File: src/rtl/alu_result_stage.sv
// Result FIFO behind alu_core: valid/ready buffering of result/flags/opcode,
// plus a sticky overflow flag and a saturating overflow-event counter.
module alu_result_stage #(
    parameter int WIDTH = 32,
    parameter int DEPTH = 4
) (
    input  logic                     clk,
    input  logic                     rst_n,
    input  logic                     in_valid,
    output logic                     in_ready,
    input  logic [WIDTH-1:0]         in_result,
    input  logic                     in_zero,
    input  logic                     in_overflow,
    input  logic [3:0]               in_op,
    output logic                     out_valid,
    input  logic                     out_ready,
    output logic [WIDTH-1:0]         out_result,
    output logic                     out_zero,
    output logic                     out_overflow,
    output logic [3:0]               out_op,
    output logic [$clog2(DEPTH):0]   level,
    output logic                     sticky_ovf,
    output logic [15:0]              ovf_count,
    input  logic                     clr_status
);
    localparam int AW = $clog2(DEPTH);
    localparam int LW = AW + 1;
    localparam int EW = WIDTH + 6;

    logic [EW-1:0] r_mem [DEPTH];
    logic [AW-1:0] r_wptr;
    logic [AW-1:0] r_rptr;
    logic [LW-1:0] r_level;
    logic          r_sticky;
    logic [15:0]   r_count;

    logic          w_full;
    logic          w_empty;
    logic          w_push;
    logic          w_pop;
    logic [EW-1:0] w_head;

    // Handshakes depend only on registered occupancy, never on in_valid/out_ready.
    assign w_full  = (r_level == LW'(DEPTH));
    assign w_empty = (r_level == '0);
    assign w_push  = in_valid && !w_full;
    assign w_pop   = !w_empty && out_ready;

    assign in_ready  = !w_full;
    assign out_valid = !w_empty;
    assign level     = r_level;
    assign sticky_ovf = r_sticky;
    assign ovf_count  = r_count;

    // Storage is never reset; the empty mask below hides stale entries.
    assign w_head = w_empty ? '0 : r_mem[r_rptr];
    assign {out_op, out_overflow, out_zero, out_result} = w_head;

    always_ff @(posedge clk) begin
        if (w_push)
            r_mem[r_wptr] <= {in_op, in_overflow, in_zero, in_result};
    end

    always_ff @(posedge clk or negedge rst_n) begin
        if (!rst_n) begin
            r_wptr  <= '0;
            r_rptr  <= '0;
            r_level <= '0;
        end else begin
            if (w_push)
                r_wptr <= r_wptr + AW'(1);
            if (w_pop)
                r_rptr <= r_rptr + AW'(1);
            if (w_push && !w_pop)
                r_level <= r_level + LW'(1);
            else if (w_pop && !w_push)
                r_level <= r_level - LW'(1);
        end
    end

    // An overflow push in the same cycle as a clear wins: counter restarts at 1.
    always_ff @(posedge clk or negedge rst_n) begin
        if (!rst_n) begin
            r_sticky <= 1'b0;
            r_count  <= '0;
        end else if (w_push && in_overflow) begin
            r_sticky <= 1'b1;
            if (clr_status)
                r_count <= 16'd1;
            else if (r_count != 16'hFFFF)
                r_count <= r_count + 16'd1;
        end else if (clr_status) begin
            r_sticky <= 1'b0;
            r_count  <= '0;
        end
    end
endmodule
File: config.mk
export PLATFORM = asap7
export DESIGN_NAME = alu_result_stage
export DESIGN_NICKNAME = d
export VERILOG_FILES = /design/src/rtl/alu_result_stage.sv
export SDC_FILE = /design/constraint.sdc
export NUM_CORES = 1
export LEC_CHECK = 0
export ABC_AREA = 1
export BUFFER_PORTS_ARGS = -buffer_cell BUFx4_ASAP7_75t_R
export CELL_PAD_IN_SITES_DETAIL_PLACEMENT = 0
export CELL_PAD_IN_SITES_GLOBAL_PLACEMENT = 1
export CORE_ASPECT_RATIO = 1.4
export CORE_MARGIN = 0.5
export CORE_UTILIZATION = 30
export CORNER = TC
export DETAILED_ROUTE_END_ITERATION = 16
export PLACE_DENSITY_LB_ADDON = 0.1
export SLEW_MARGIN = 20
export SYNTH_ARGS = -nofsm -noshare
export SYNTH_HDL_FRONTEND = slang
export SYNTH_SLANG_ARGS = --single-unit
File: constraint.sdc
# times in ps, capacitances in fF
create_clock -name clk -period 290 [get_ports clk]
set_input_delay 43.5 -clock clk [delete_from_list [all_inputs] [get_ports clk]]
set_output_delay 43.5 -clock clk [all_outputs]
set_load 10 [all_outputs]
==> flow_summary.ini, run 1 <==
[worst_setup_path]
cp-end-kind = primary output
cpMaxStageDelayCell = DFFASRHQNx1
critPathLaunchType = register
cp_cell_sequence = BUFx6f > INVx8 > BUFx10 > AO21x1 > AO21x1 > AOI21x1 > BUFx6f
r2r-start = level[1]$_DFFE_PN0P_
setup.worst_path.class = register to primary output
crit_buf_inv = 4
r2r_cells = 8
cp.required_ps = 247
cp_top_family = buffers and inverters
worst-path-max-fanout = 7
rrSetupSlack_ps = 0.1
cp-startpoint = r_rptr[1]$_DFFE_PN0P_
cp-endpoint = out_result[2]
r2r_end = r_mem[3][10]$_DFFE_PP_
slowest_delay_ps = 59
cp.depth = 7
crit_arrival_ps = 305

[drt]
drc = 0
drt_iter0_markers = 121
ant_nets = 0
vias_per_cell = 6.49
wl_m4_um = 120
firstDrtPassIters = 4
routed_wirelength_um = 2890
avgRoutedWirePerCell_um = 2.26
num_vias = 8295
wl_m2_um = 1220
m3RoutedLength_um = 1500

[synthesis]
synthCells = 891
synthArstFlopShare = 0.136
synth-main-ff-cell = DFFHQNx1
avgSynthCellArea_um2 = 0.137
netlist_area_um2 = 122
yosysSeqAreaShare = 0.437
synth.yosys.warnings = 1
synth_cell_types = 31
ys_seq_elements = 176

[sta]
slew_headroom = 0.643
worst_clock_skew_ps = 7.92
setup_violations = 39
worst_slack_ps = -58.6
worstMarginPinSlew_ps = 114
final.min_clock_period_ps = 349
holdWs_ps = 7.02
rsz0062_at_grt = yes
slew_viol_final = 0
tns_ps = -2068
timing.final.crit_share = 1.20
timing.fmax_mhz = 2870
final-hold-violation-count = 0

[final_layout]
diodes = 0
final_common_cell = AO21x1
regArea_um2 = 53.4
area_growth_pct = 28.7
layout_common_cells = AO21x1, NOR2x1, DFFHQNx1
instances_no_fill = 1279
num-fill-cells = 2033
multiInputGateArea_um2 = 60.7
drive_gt1_frac = 0.287
final_nets = 1133

[die]
initial_core_util = 0.302
die_y_um = 24.9
dieArea_um2 = 449
die_x_um = 18.1
ioPinCount = 103
num_rows = 88
coreArea_um2 = 404

[power]
power.density_mw_per_mm2 = 34200
vdd_ir_drop_max_uv = 7880
switching_power_uw = 2170
comb_power_share = 0.545
switching_share = 0.403
power.share.sequential = 0.281
internal_power_uw = 3210
p_leak_uw = 0.142
p_total_uw = 5380
p_clk_frac = 0.174

[placement]
post-dp-hpwl_um = 1830
gp_congestion = 0.536
pre_cts_slack_ps = 5.34
dp_cells = 1179
port_buffers = 102

[global_route]
grt_pass1_vias = 7741
grt_pass1_wl_um = 4180
gr-total-overflow = 0
grt_max_degree = 35
grt_use_total = 0.0769

[clock_network]
cts.sink_count = 176
clockRootBuffer = BUFx8
clk_pin_slew_ps = 16
cts_max_level = 4
cts_buffer_depth = 2
worstSkewPairLatency_ps = 83
cts_made_buffers = 17
cts_tree = done

[min_path]
hp-class = primary input to register

[run_status]
status = finished with violations
violations = setup timing

[job]
drv_cap = 0
==> layer usage <==
layer,vias to the layer above,GRT usage,share of wire
M3,242,0.164,0.52
M2,4635,0.169,0.42
M1,3353,-,-
M4,65,0.0204,0.042
M6,0,0,0
M7,-,0,0
M5,0,0.0201,0.018
==> kinds of logic after synthesis <==
group	after synthesis	share of synthesized area
other	1	0.000358
xor gates and xnor gates	13	0.0171
buffers and inverters	101	0.0703
AOI/OAI and AO/OA	371	0.299
and+or+nand+nor	229	0.176
DFF	176	0.437
==> worst reg2reg max path, delay by kind of cell, from the launching register on <==
kind	cells	stage delay (ps)
DFF	1	69
AOI/OAI and AO/OA	2	57
buffers and inverters	2	60
and+or+nand+nor	4	96
==> power by group through the flow <==
stage / Combinational [µW] / Clock (µW) / Sequential (µW)
6_report: 2930 / 934 / 1510
5_1_grt: 3050 / 970 / 1530
4_1_cts: 2860 / 948 / 1510
3_5_place_dp: 2590 / 0 / 1540
3_3_place_gp: 2590 / 0 / 1540
2_1_floorplan: 2110 / 0 / 1520
==> how the worst min path moves through the flow <==
| stage | startpoint | endpoint | depth (start not counted) |
|---|---|---|---|
| 3_3_place_gp | r_mem[1][32]$_DFFE_PP_ | r_mem[1][32]$_DFFE_PP_ | 1 |
| 3_5_place_dp | r_mem[0][17]$_DFFE_PP_ | r_mem[0][17]$_DFFE_PP_ | 1 |
| 2_1_floorplan | rst_n | level[0]$_DFFE_PN0P_ | 0 |
| 6_report | clr_status | sticky_ovf$_DFFE_PN0P_ | 3 |
| 4_1_cts | clr_status | sticky_ovf$_DFFE_PN0P_ | 3 |
| 5_1_grt | clr_status | sticky_ovf$_DFFE_PN0P_ | 3 |
==> stage by stage <==
stage                     area [µm²]   util
after floorplan                  124      -
after global placement           138  0.342
after detailed placement         138  0.342
after CTS                        154  0.381
after global routing             157  0.389
final                            157  0.389
==> sequential cells by signal, indices dropped and copies added (netlist names) <==
name / cells
r_mem: 152
ovf_count: 16
level: 3
r_rptr: 2
r_wptr: 2
sticky_ovf: 1
==> repair_timing <==
action                                  in CTS  in global routing
gates resized for setup                    105                 38
endpoints found under the setup margin      40                127
setup buffers                                5                 10
cloned                                       5                  8
hold endpoints to repair                   176                  0
hold buffers                                41                  0
pin swaps                                    3                  7
==> cells in the mapped netlist, types with 3 or more instances <==
cell           n  area (µm²)
AO21x2        10        1.02
INVx1         34        1.49
BUFx12f        7        1.84
OR3x1          3       0.262
AO21x1       227        19.9
NAND2x2        6       0.875
DFFHQNx1     152        44.3
AND3x1         5       0.437
XOR2x2        13        2.08
NOR2x1       167        14.6
NAND2x1       20        1.75
AND2x2         9       0.787
BUFx3         18        1.57
BUFx2         32        2.33
DFFASRHQNx1   24        9.10
NOR2x2         5       0.729
NAND3x1        8        1.28
BUFx6f         8        1.17
AOI21x1      115        13.4
OA21x2         4       0.408
OAI21x1       14        1.63
==> cell type report <==
type                            count  share of cell area
Inverter                           35              0.0108
Sequential cell                   176               0.340
Clock buffer                       27              0.0521
Tap cell                          176              0.0326
Timing Repair Buffer              222               0.168
Multi-Input combinational cell    614               0.386
Tie cell                           24             0.00668
Clock inverter                      5             0.00436
Note: power is estimated with default switching activity, not from simulation.
==> run 2, diff against run 1 <==
--- a/config.mk
+++ b/config.mk
@@ -6,7 +6,7 @@
 export NUM_CORES = 1
 export LEC_CHECK = 0
 export ABC_AREA = 1
-export BUFFER_PORTS_ARGS = -buffer_cell BUFx4_ASAP7_75t_R
+export BUFFER_PORTS_ARGS = -buffer_cell BUFx2_ASAP7_75t_R
 export CELL_PAD_IN_SITES_DETAIL_PLACEMENT = 0
 export CELL_PAD_IN_SITES_GLOBAL_PLACEMENT = 1
 export CORE_ASPECT_RATIO = 1.4
==> flow_summary.ini, run 2 (synthesis results as in run 1) <==
[final_layout]
final_nets = 1162
largest_register_ffs = 152
largest-register = r_mem
layout_common_cells = AO21x1, DFFHQNx1, AOI21x1
final_common_cell = AO21x1
drive_gt1_frac = 0.354
diodes = 0
area_growth_pct = 33.8
instances_no_fill = 1308

[sta]
worstMarginPinSlew_ps = 114
final-hold-violation-count = 0
timing.fmax_mhz = 2870
setup_violations = 126
slew_headroom = 0.645
final.min_clock_period_ps = 348
holdWs_ps = 3.35
worst_slack_ps = -57.9
timing.final.crit_share = 1.20
rsz0062_at_grt = yes
worst_clock_skew_ps = 6.09
tns_ps = -2854
slew_viol_final = 0

[min_path]
hold-path-cell-count = 4
min-delay-start = in_result[28]
hp-class = primary input to register
min_to = r_mem[1][28]$_DFFE_PP_

[power]
vdd_ir_drop_max_uv = 8220
p_leak_uw = 0.153
power.density_mw_per_mm2 = 33400
p_total_uw = 5470

[worst_setup_path]
r2r_end = r_mem[2][4]$_DFFE_PP_
critPathLaunchType = register
r2r_cells = 10
setup.worst_path.class = register to primary output
r2r-start = level[1]$_DFFE_PN0P_
cp-end-kind = primary output
rrSetupSlack_ps = -23
worst-path-max-fanout = 27
cp.required_ps = 247
crit_arrival_ps = 304

[drt]
vias_per_cell = 6.58
top_layer = M5
m3RoutedLength_um = 1650
firstDrtPassIters = 4
wl_m2_um = 1270
drc = 0
routed_wirelength_um = 3100
avgRoutedWirePerCell_um = 2.37
wl_m4_um = 126
drt_iter0_markers = 136
ant_nets = 0
num_vias = 8603

[placement]
post-dp-hpwl_um = 1750
dp_cells = 1171
port_buffers = 102
gp_congestion = 0.525

[global_route]
grt_use_total = 0.0749
grt_pass1_wl_um = 4090
gr-total-overflow = 0
grt_max_degree = 47
grt_pass1_vias = 7776

[run_status]
violations = setup timing
status = finished with violations

[die]
die_x_um = 18.1
die_y_um = 24.9
dieArea_um2 = 449
num_rows = 88
initial_core_util = 0.302
coreArea_um2 = 404
ioPinCount = 103

[clock_network]
clk_pin_slew_ps = 16
cts.sink_count = 176
cts_buffer_depth = 2
clockRootBuffer = BUFx8
cts_made_buffers = 17
worstSkewPairLatency_ps = 80
cts_tree = done
cts_max_level = 4

[job]
drv_cap = 0
run 2: cell types whose count changed in the layout (fill, tap and decap cells not counted), moves of 3 or more:
cell / change
BUFx2: +60
BUFx4: -60
NOR2x1: -55
NOR2x2: +55
BUFx12f: +14
BUFx3: +10
BUFx4f: +7
AND2x2: -4
AND2x4: +4
BUFx10: -4
BUFx16f: +3
BUFx6f: -3
run 2: how the worst max path moves through the flow:
| stage | depth (start not counted) | endpoint | from | slack, ps |
|---|---|---|---|---|
| after floorplan | 8 | r_mem[0][25]$_DFFE_PP_ | level[1]$_DFFE_PN0P_ | -5 |
| after global placement | 7 | ovf_count[8]$_DFFE_PN0P_ | level[0]$_DFFE_PN0P_ | 1 |
| after detailed placement | 7 | ovf_count[3]$_DFFE_PN0P_ | level[0]$_DFFE_PN0P_ | 0.5 |
| after CTS | 6 | out_result[30] | r_rptr[1]$_DFFE_PN0P_ | -60 |
| after global routing | 6 | out_result[25] | r_rptr[0]$_DFFE_PN0P_ | -71 |
| final | 6 | out_result[25] | r_rptr[0]$_DFFE_PN0P_ | -58 |
run 2: layout make-up:
cell class	instances	area, µm²
clock inverter	8	0.714
timing repair buffer	250	30.1
tap	176	5.13
sequential	176	53.4
fill	2022	241
tie	24	1.05
multi-input combinational	615	64.4
clock buffer	24	7.13
inverter	35	1.60
run 2: worst max-delay path, cell delays in order, from the launching register on:
cell and delay, ps:
DFFASRHQNx1 69, INVx2 19, BUFx12f 25, AO21x1 29
AO21x1 25, AOI21x1 16, BUFx6f 27
run 2: stage by stage:
| stage | worst slack (ps) | instance area [µm²] | util |
|---|---|---|---|
| detailed placement | 0.542 | 134 | 0.332 |
| finish | -57.9 | 164 | 0.405 |
| global route | -71.2 | 164 | 0.405 |
| CTS | -60.3 | 149 | 0.369 |
| floorplan | -5.10 | 124 | - |
| global placement | 1.02 | 134 | 0.332 |
run 2: routing by layer:
metal | vias up | GRT usage
M7 | - | 0
M6 | 0 | 0
M5 | 0 | 0.0227
M4 | 72 | 0.0177
M3 | 277 | 0.161
M2 | 4841 | 0.161
M1 | 3413 | -
run 2: power by group:
group | total, µW | internal, µW | leakage (µW) | switching [µW]
clock network | 857 | 536 | 0.0121 | 321
registers | 1530 | 1290 | 0.0383 | 243
logic | 3080 | 1400 | 0.103 | 1680
total | 5470 | 3220 | 0.153 | 2250
run 2: what timing repair did:
item,4_1_cts,5_1_grt
gates cloned,2,25
pin swaps,6,20
hold buffers,41,0
endpoints found under the setup margin,46,141
resized for setup,122,171
setup buffers,8,30
endpoints found under the hold margin,175,0
==> run 3, diff against run 2 <==
--- a/config.mk
+++ b/config.mk
@@ -14,6 +14,7 @@
 export CORE_UTILIZATION = 30
 export CORNER = TC
 export DETAILED_ROUTE_END_ITERATION = 16
+export MAX_ROUTING_LAYER = M5
 export PLACE_DENSITY_LB_ADDON = 0.1
 export SLEW_MARGIN = 20
 export SYNTH_ARGS = -nofsm -noshare
==> flow_summary.ini, run 3 (synthesis results as in run 1) <==
[power]
vdd_ir_drop_max_uv = 8620
power.density_mw_per_mm2 = 34800
p_leak_uw = 0.134

[global_route]
gr-total-overflow = 0
grt_pass1_wl_um = 4060
grt_use_total = 0.0963
grt_max_degree = 47
grt_pass1_vias = 7662

[final_layout]
post-route-util = 0.380
final_nets = 1123
largest_register_ffs = 152
area_growth_pct = 25.7
layout_common_cells = AO21x1, NOR2x1, DFFHQNx1
largest-register = r_mem
design_area_um2 = 154
drive_gt1_frac = 0.278
instances_no_fill = 1269
diodes = 0
final_common_cell = AO21x1
num-fill-cells = 2052

[drt]
routed_wirelength_um = 2800
avgRoutedWirePerCell_um = 2.20
wl_m4_um = 89
firstDrtPassIters = 3
vias_per_cell = 6.39
m3RoutedLength_um = 1450
num_vias = 8114
ant_nets = 0
wl_m2_um = 1200
drt_iter0_markers = 102
drc = 0

[clock_network]
clockRootBuffer = BUFx8
clk_pin_slew_ps = 14
cts_max_level = 4
cts_tree = done
cts_made_buffers = 17
cts.sink_count = 176
cts_buffer_depth = 2
worstSkewPairLatency_ps = 80

[sta]
final.min_clock_period_ps = 344
holdWs_ps = 5.18
worstMarginPinSlew_ps = 114
worst_slack_ps = -54.4
slew_headroom = 0.644
timing.fmax_mhz = 2900
timing.final.crit_share = 1.19
worst_clock_skew_ps = 6.34
tns_ps = -1846
setup_violations = 38
slew_viol_final = 0
rsz0062_at_grt = yes
final-hold-violation-count = 0

[run_status]
violations = setup timing
status = finished with violations

[die]
coreArea_um2 = 404
initial_core_util = 0.302
die_x_um = 18.1
num_rows = 88
dieArea_um2 = 449
die_y_um = 24.9
ioPinCount = 103

[placement]
postPlaceCellArea_um2 = 134
dp_cells = 1171
post-dp-hpwl_um = 1760
gp_congestion = 0.558
port_buffers = 102

[worst_setup_path]
cp.depth = 7
critPathLaunchType = register
cpMostUsedCell = BUFx3
worst-path-max-fanout = 8
crit_arrival_ps = 301
cpMaxStageDelayCell = DFFASRHQNx1
r2r_end = r_mem[1][32]$_DFFE_PP_
setup.worst_path.class = register to primary output
cp.required_ps = 247
crit_buf_inv = 5
r2r-start = level[0]$_DFFE_PN0P_
r2r_cells = 8
cp-endpoint = out_result[16]
cp-startpoint = r_rptr[1]$_DFFE_PN0P_
cp-end-kind = primary output
rrSetupSlack_ps = 6
cp_top_family = buffers and inverters
slowest_delay_ps = 58
cp_cell_sequence = BUFx3 > INVx6 > BUFx4 > BUFx3 > AO21x1 > AOI21x1 > BUFx6f

[job]
drv_cap = 0

[min_path]
hold-path-cell-count = 3
min-delay-start = clr_status
hp-class = primary input to register
[run 3: cell count changes in the layout (fill, tap and decap cells not counted), moves of 3 or more]
| cell | delta |
|---|---|
| AND2x2 | +4 |
| AND2x4 | -4 |
| BUFx12f | -15 |
| BUFx24 | +3 |
| BUFx3 | -4 |
| BUFx4f | -8 |
| BUFx6f | -9 |
| NOR2x1 | +57 |
| NOR2x2 | -57 |
[run 3: worst min path at each step]
stage                             endpoint  slack [ps]
floorplan             level[0]$_DFFE_PN0P_          22
global placement    r_mem[0][14]$_DFFE_PP_          52
detailed placement  r_mem[0][16]$_DFFE_PP_          52
CTS                   level[2]$_DFFE_PN0P_         0.4
global route        sticky_ovf$_DFFE_PN0P_           2
finish              sticky_ovf$_DFFE_PN0P_           5
[run 3: timing repair]
item / 4_1_cts / 5_1_grt
resized for setup: 123 / 53
cloned: 1 / 7
hold endpoints to repair: 175 / 0
hold buffers: 41 / 0
setup buffers: 10 / 8
setup endpoints to repair: 46 / 92
pin swaps: 5 / 31
[run 3: final cells by class]
type / count / area [µm²] / share of cell area
sequential: 176 / 53.4 / 0.348
clock inverter: 5 / 0.467 / 0.00304
timing repair buffer: 213 / 23.0 / 0.150
tap: 176 / 5.13 / 0.0334
clock buffer: 27 / 8.40 / 0.0547
tie: 24 / 1.05 / 0.00684
inverter: 35 / 1.65 / 0.0107
multi-input combinational: 613 / 60.4 / 0.393
[run 3: tightest hold or removal path, delay by kind of cell]
| kind | cells | cell delay (ps) |
|---|---|---|
| AO/OA/AOI/OAI | 1 | 22 |
| buffers and inverters | 2 | 32 |
[run 3: report_power, final]
part           switching (µW)  internal (µW)
clock                     318            632
combinational            1610           1280
sequential                224           1290
total                    2150           3190
[run 3: per-layer routing]
metal	part of all wire	GRT usage
M2	0.43	0.165
M3	0.52	0.156
M4	0.032	0.0155
M5	0.022	0.0230
M6	0	-
M7	0	-
[run 3: stage by stage]
step	worst slack, ps	total power, µW
floorplan	-5.10	3630
finish	-54.4	5350
global placement	-1.55	3990
detailed placement	-2.87	4000
CTS	-62.0	5250
global route	-66.5	5530
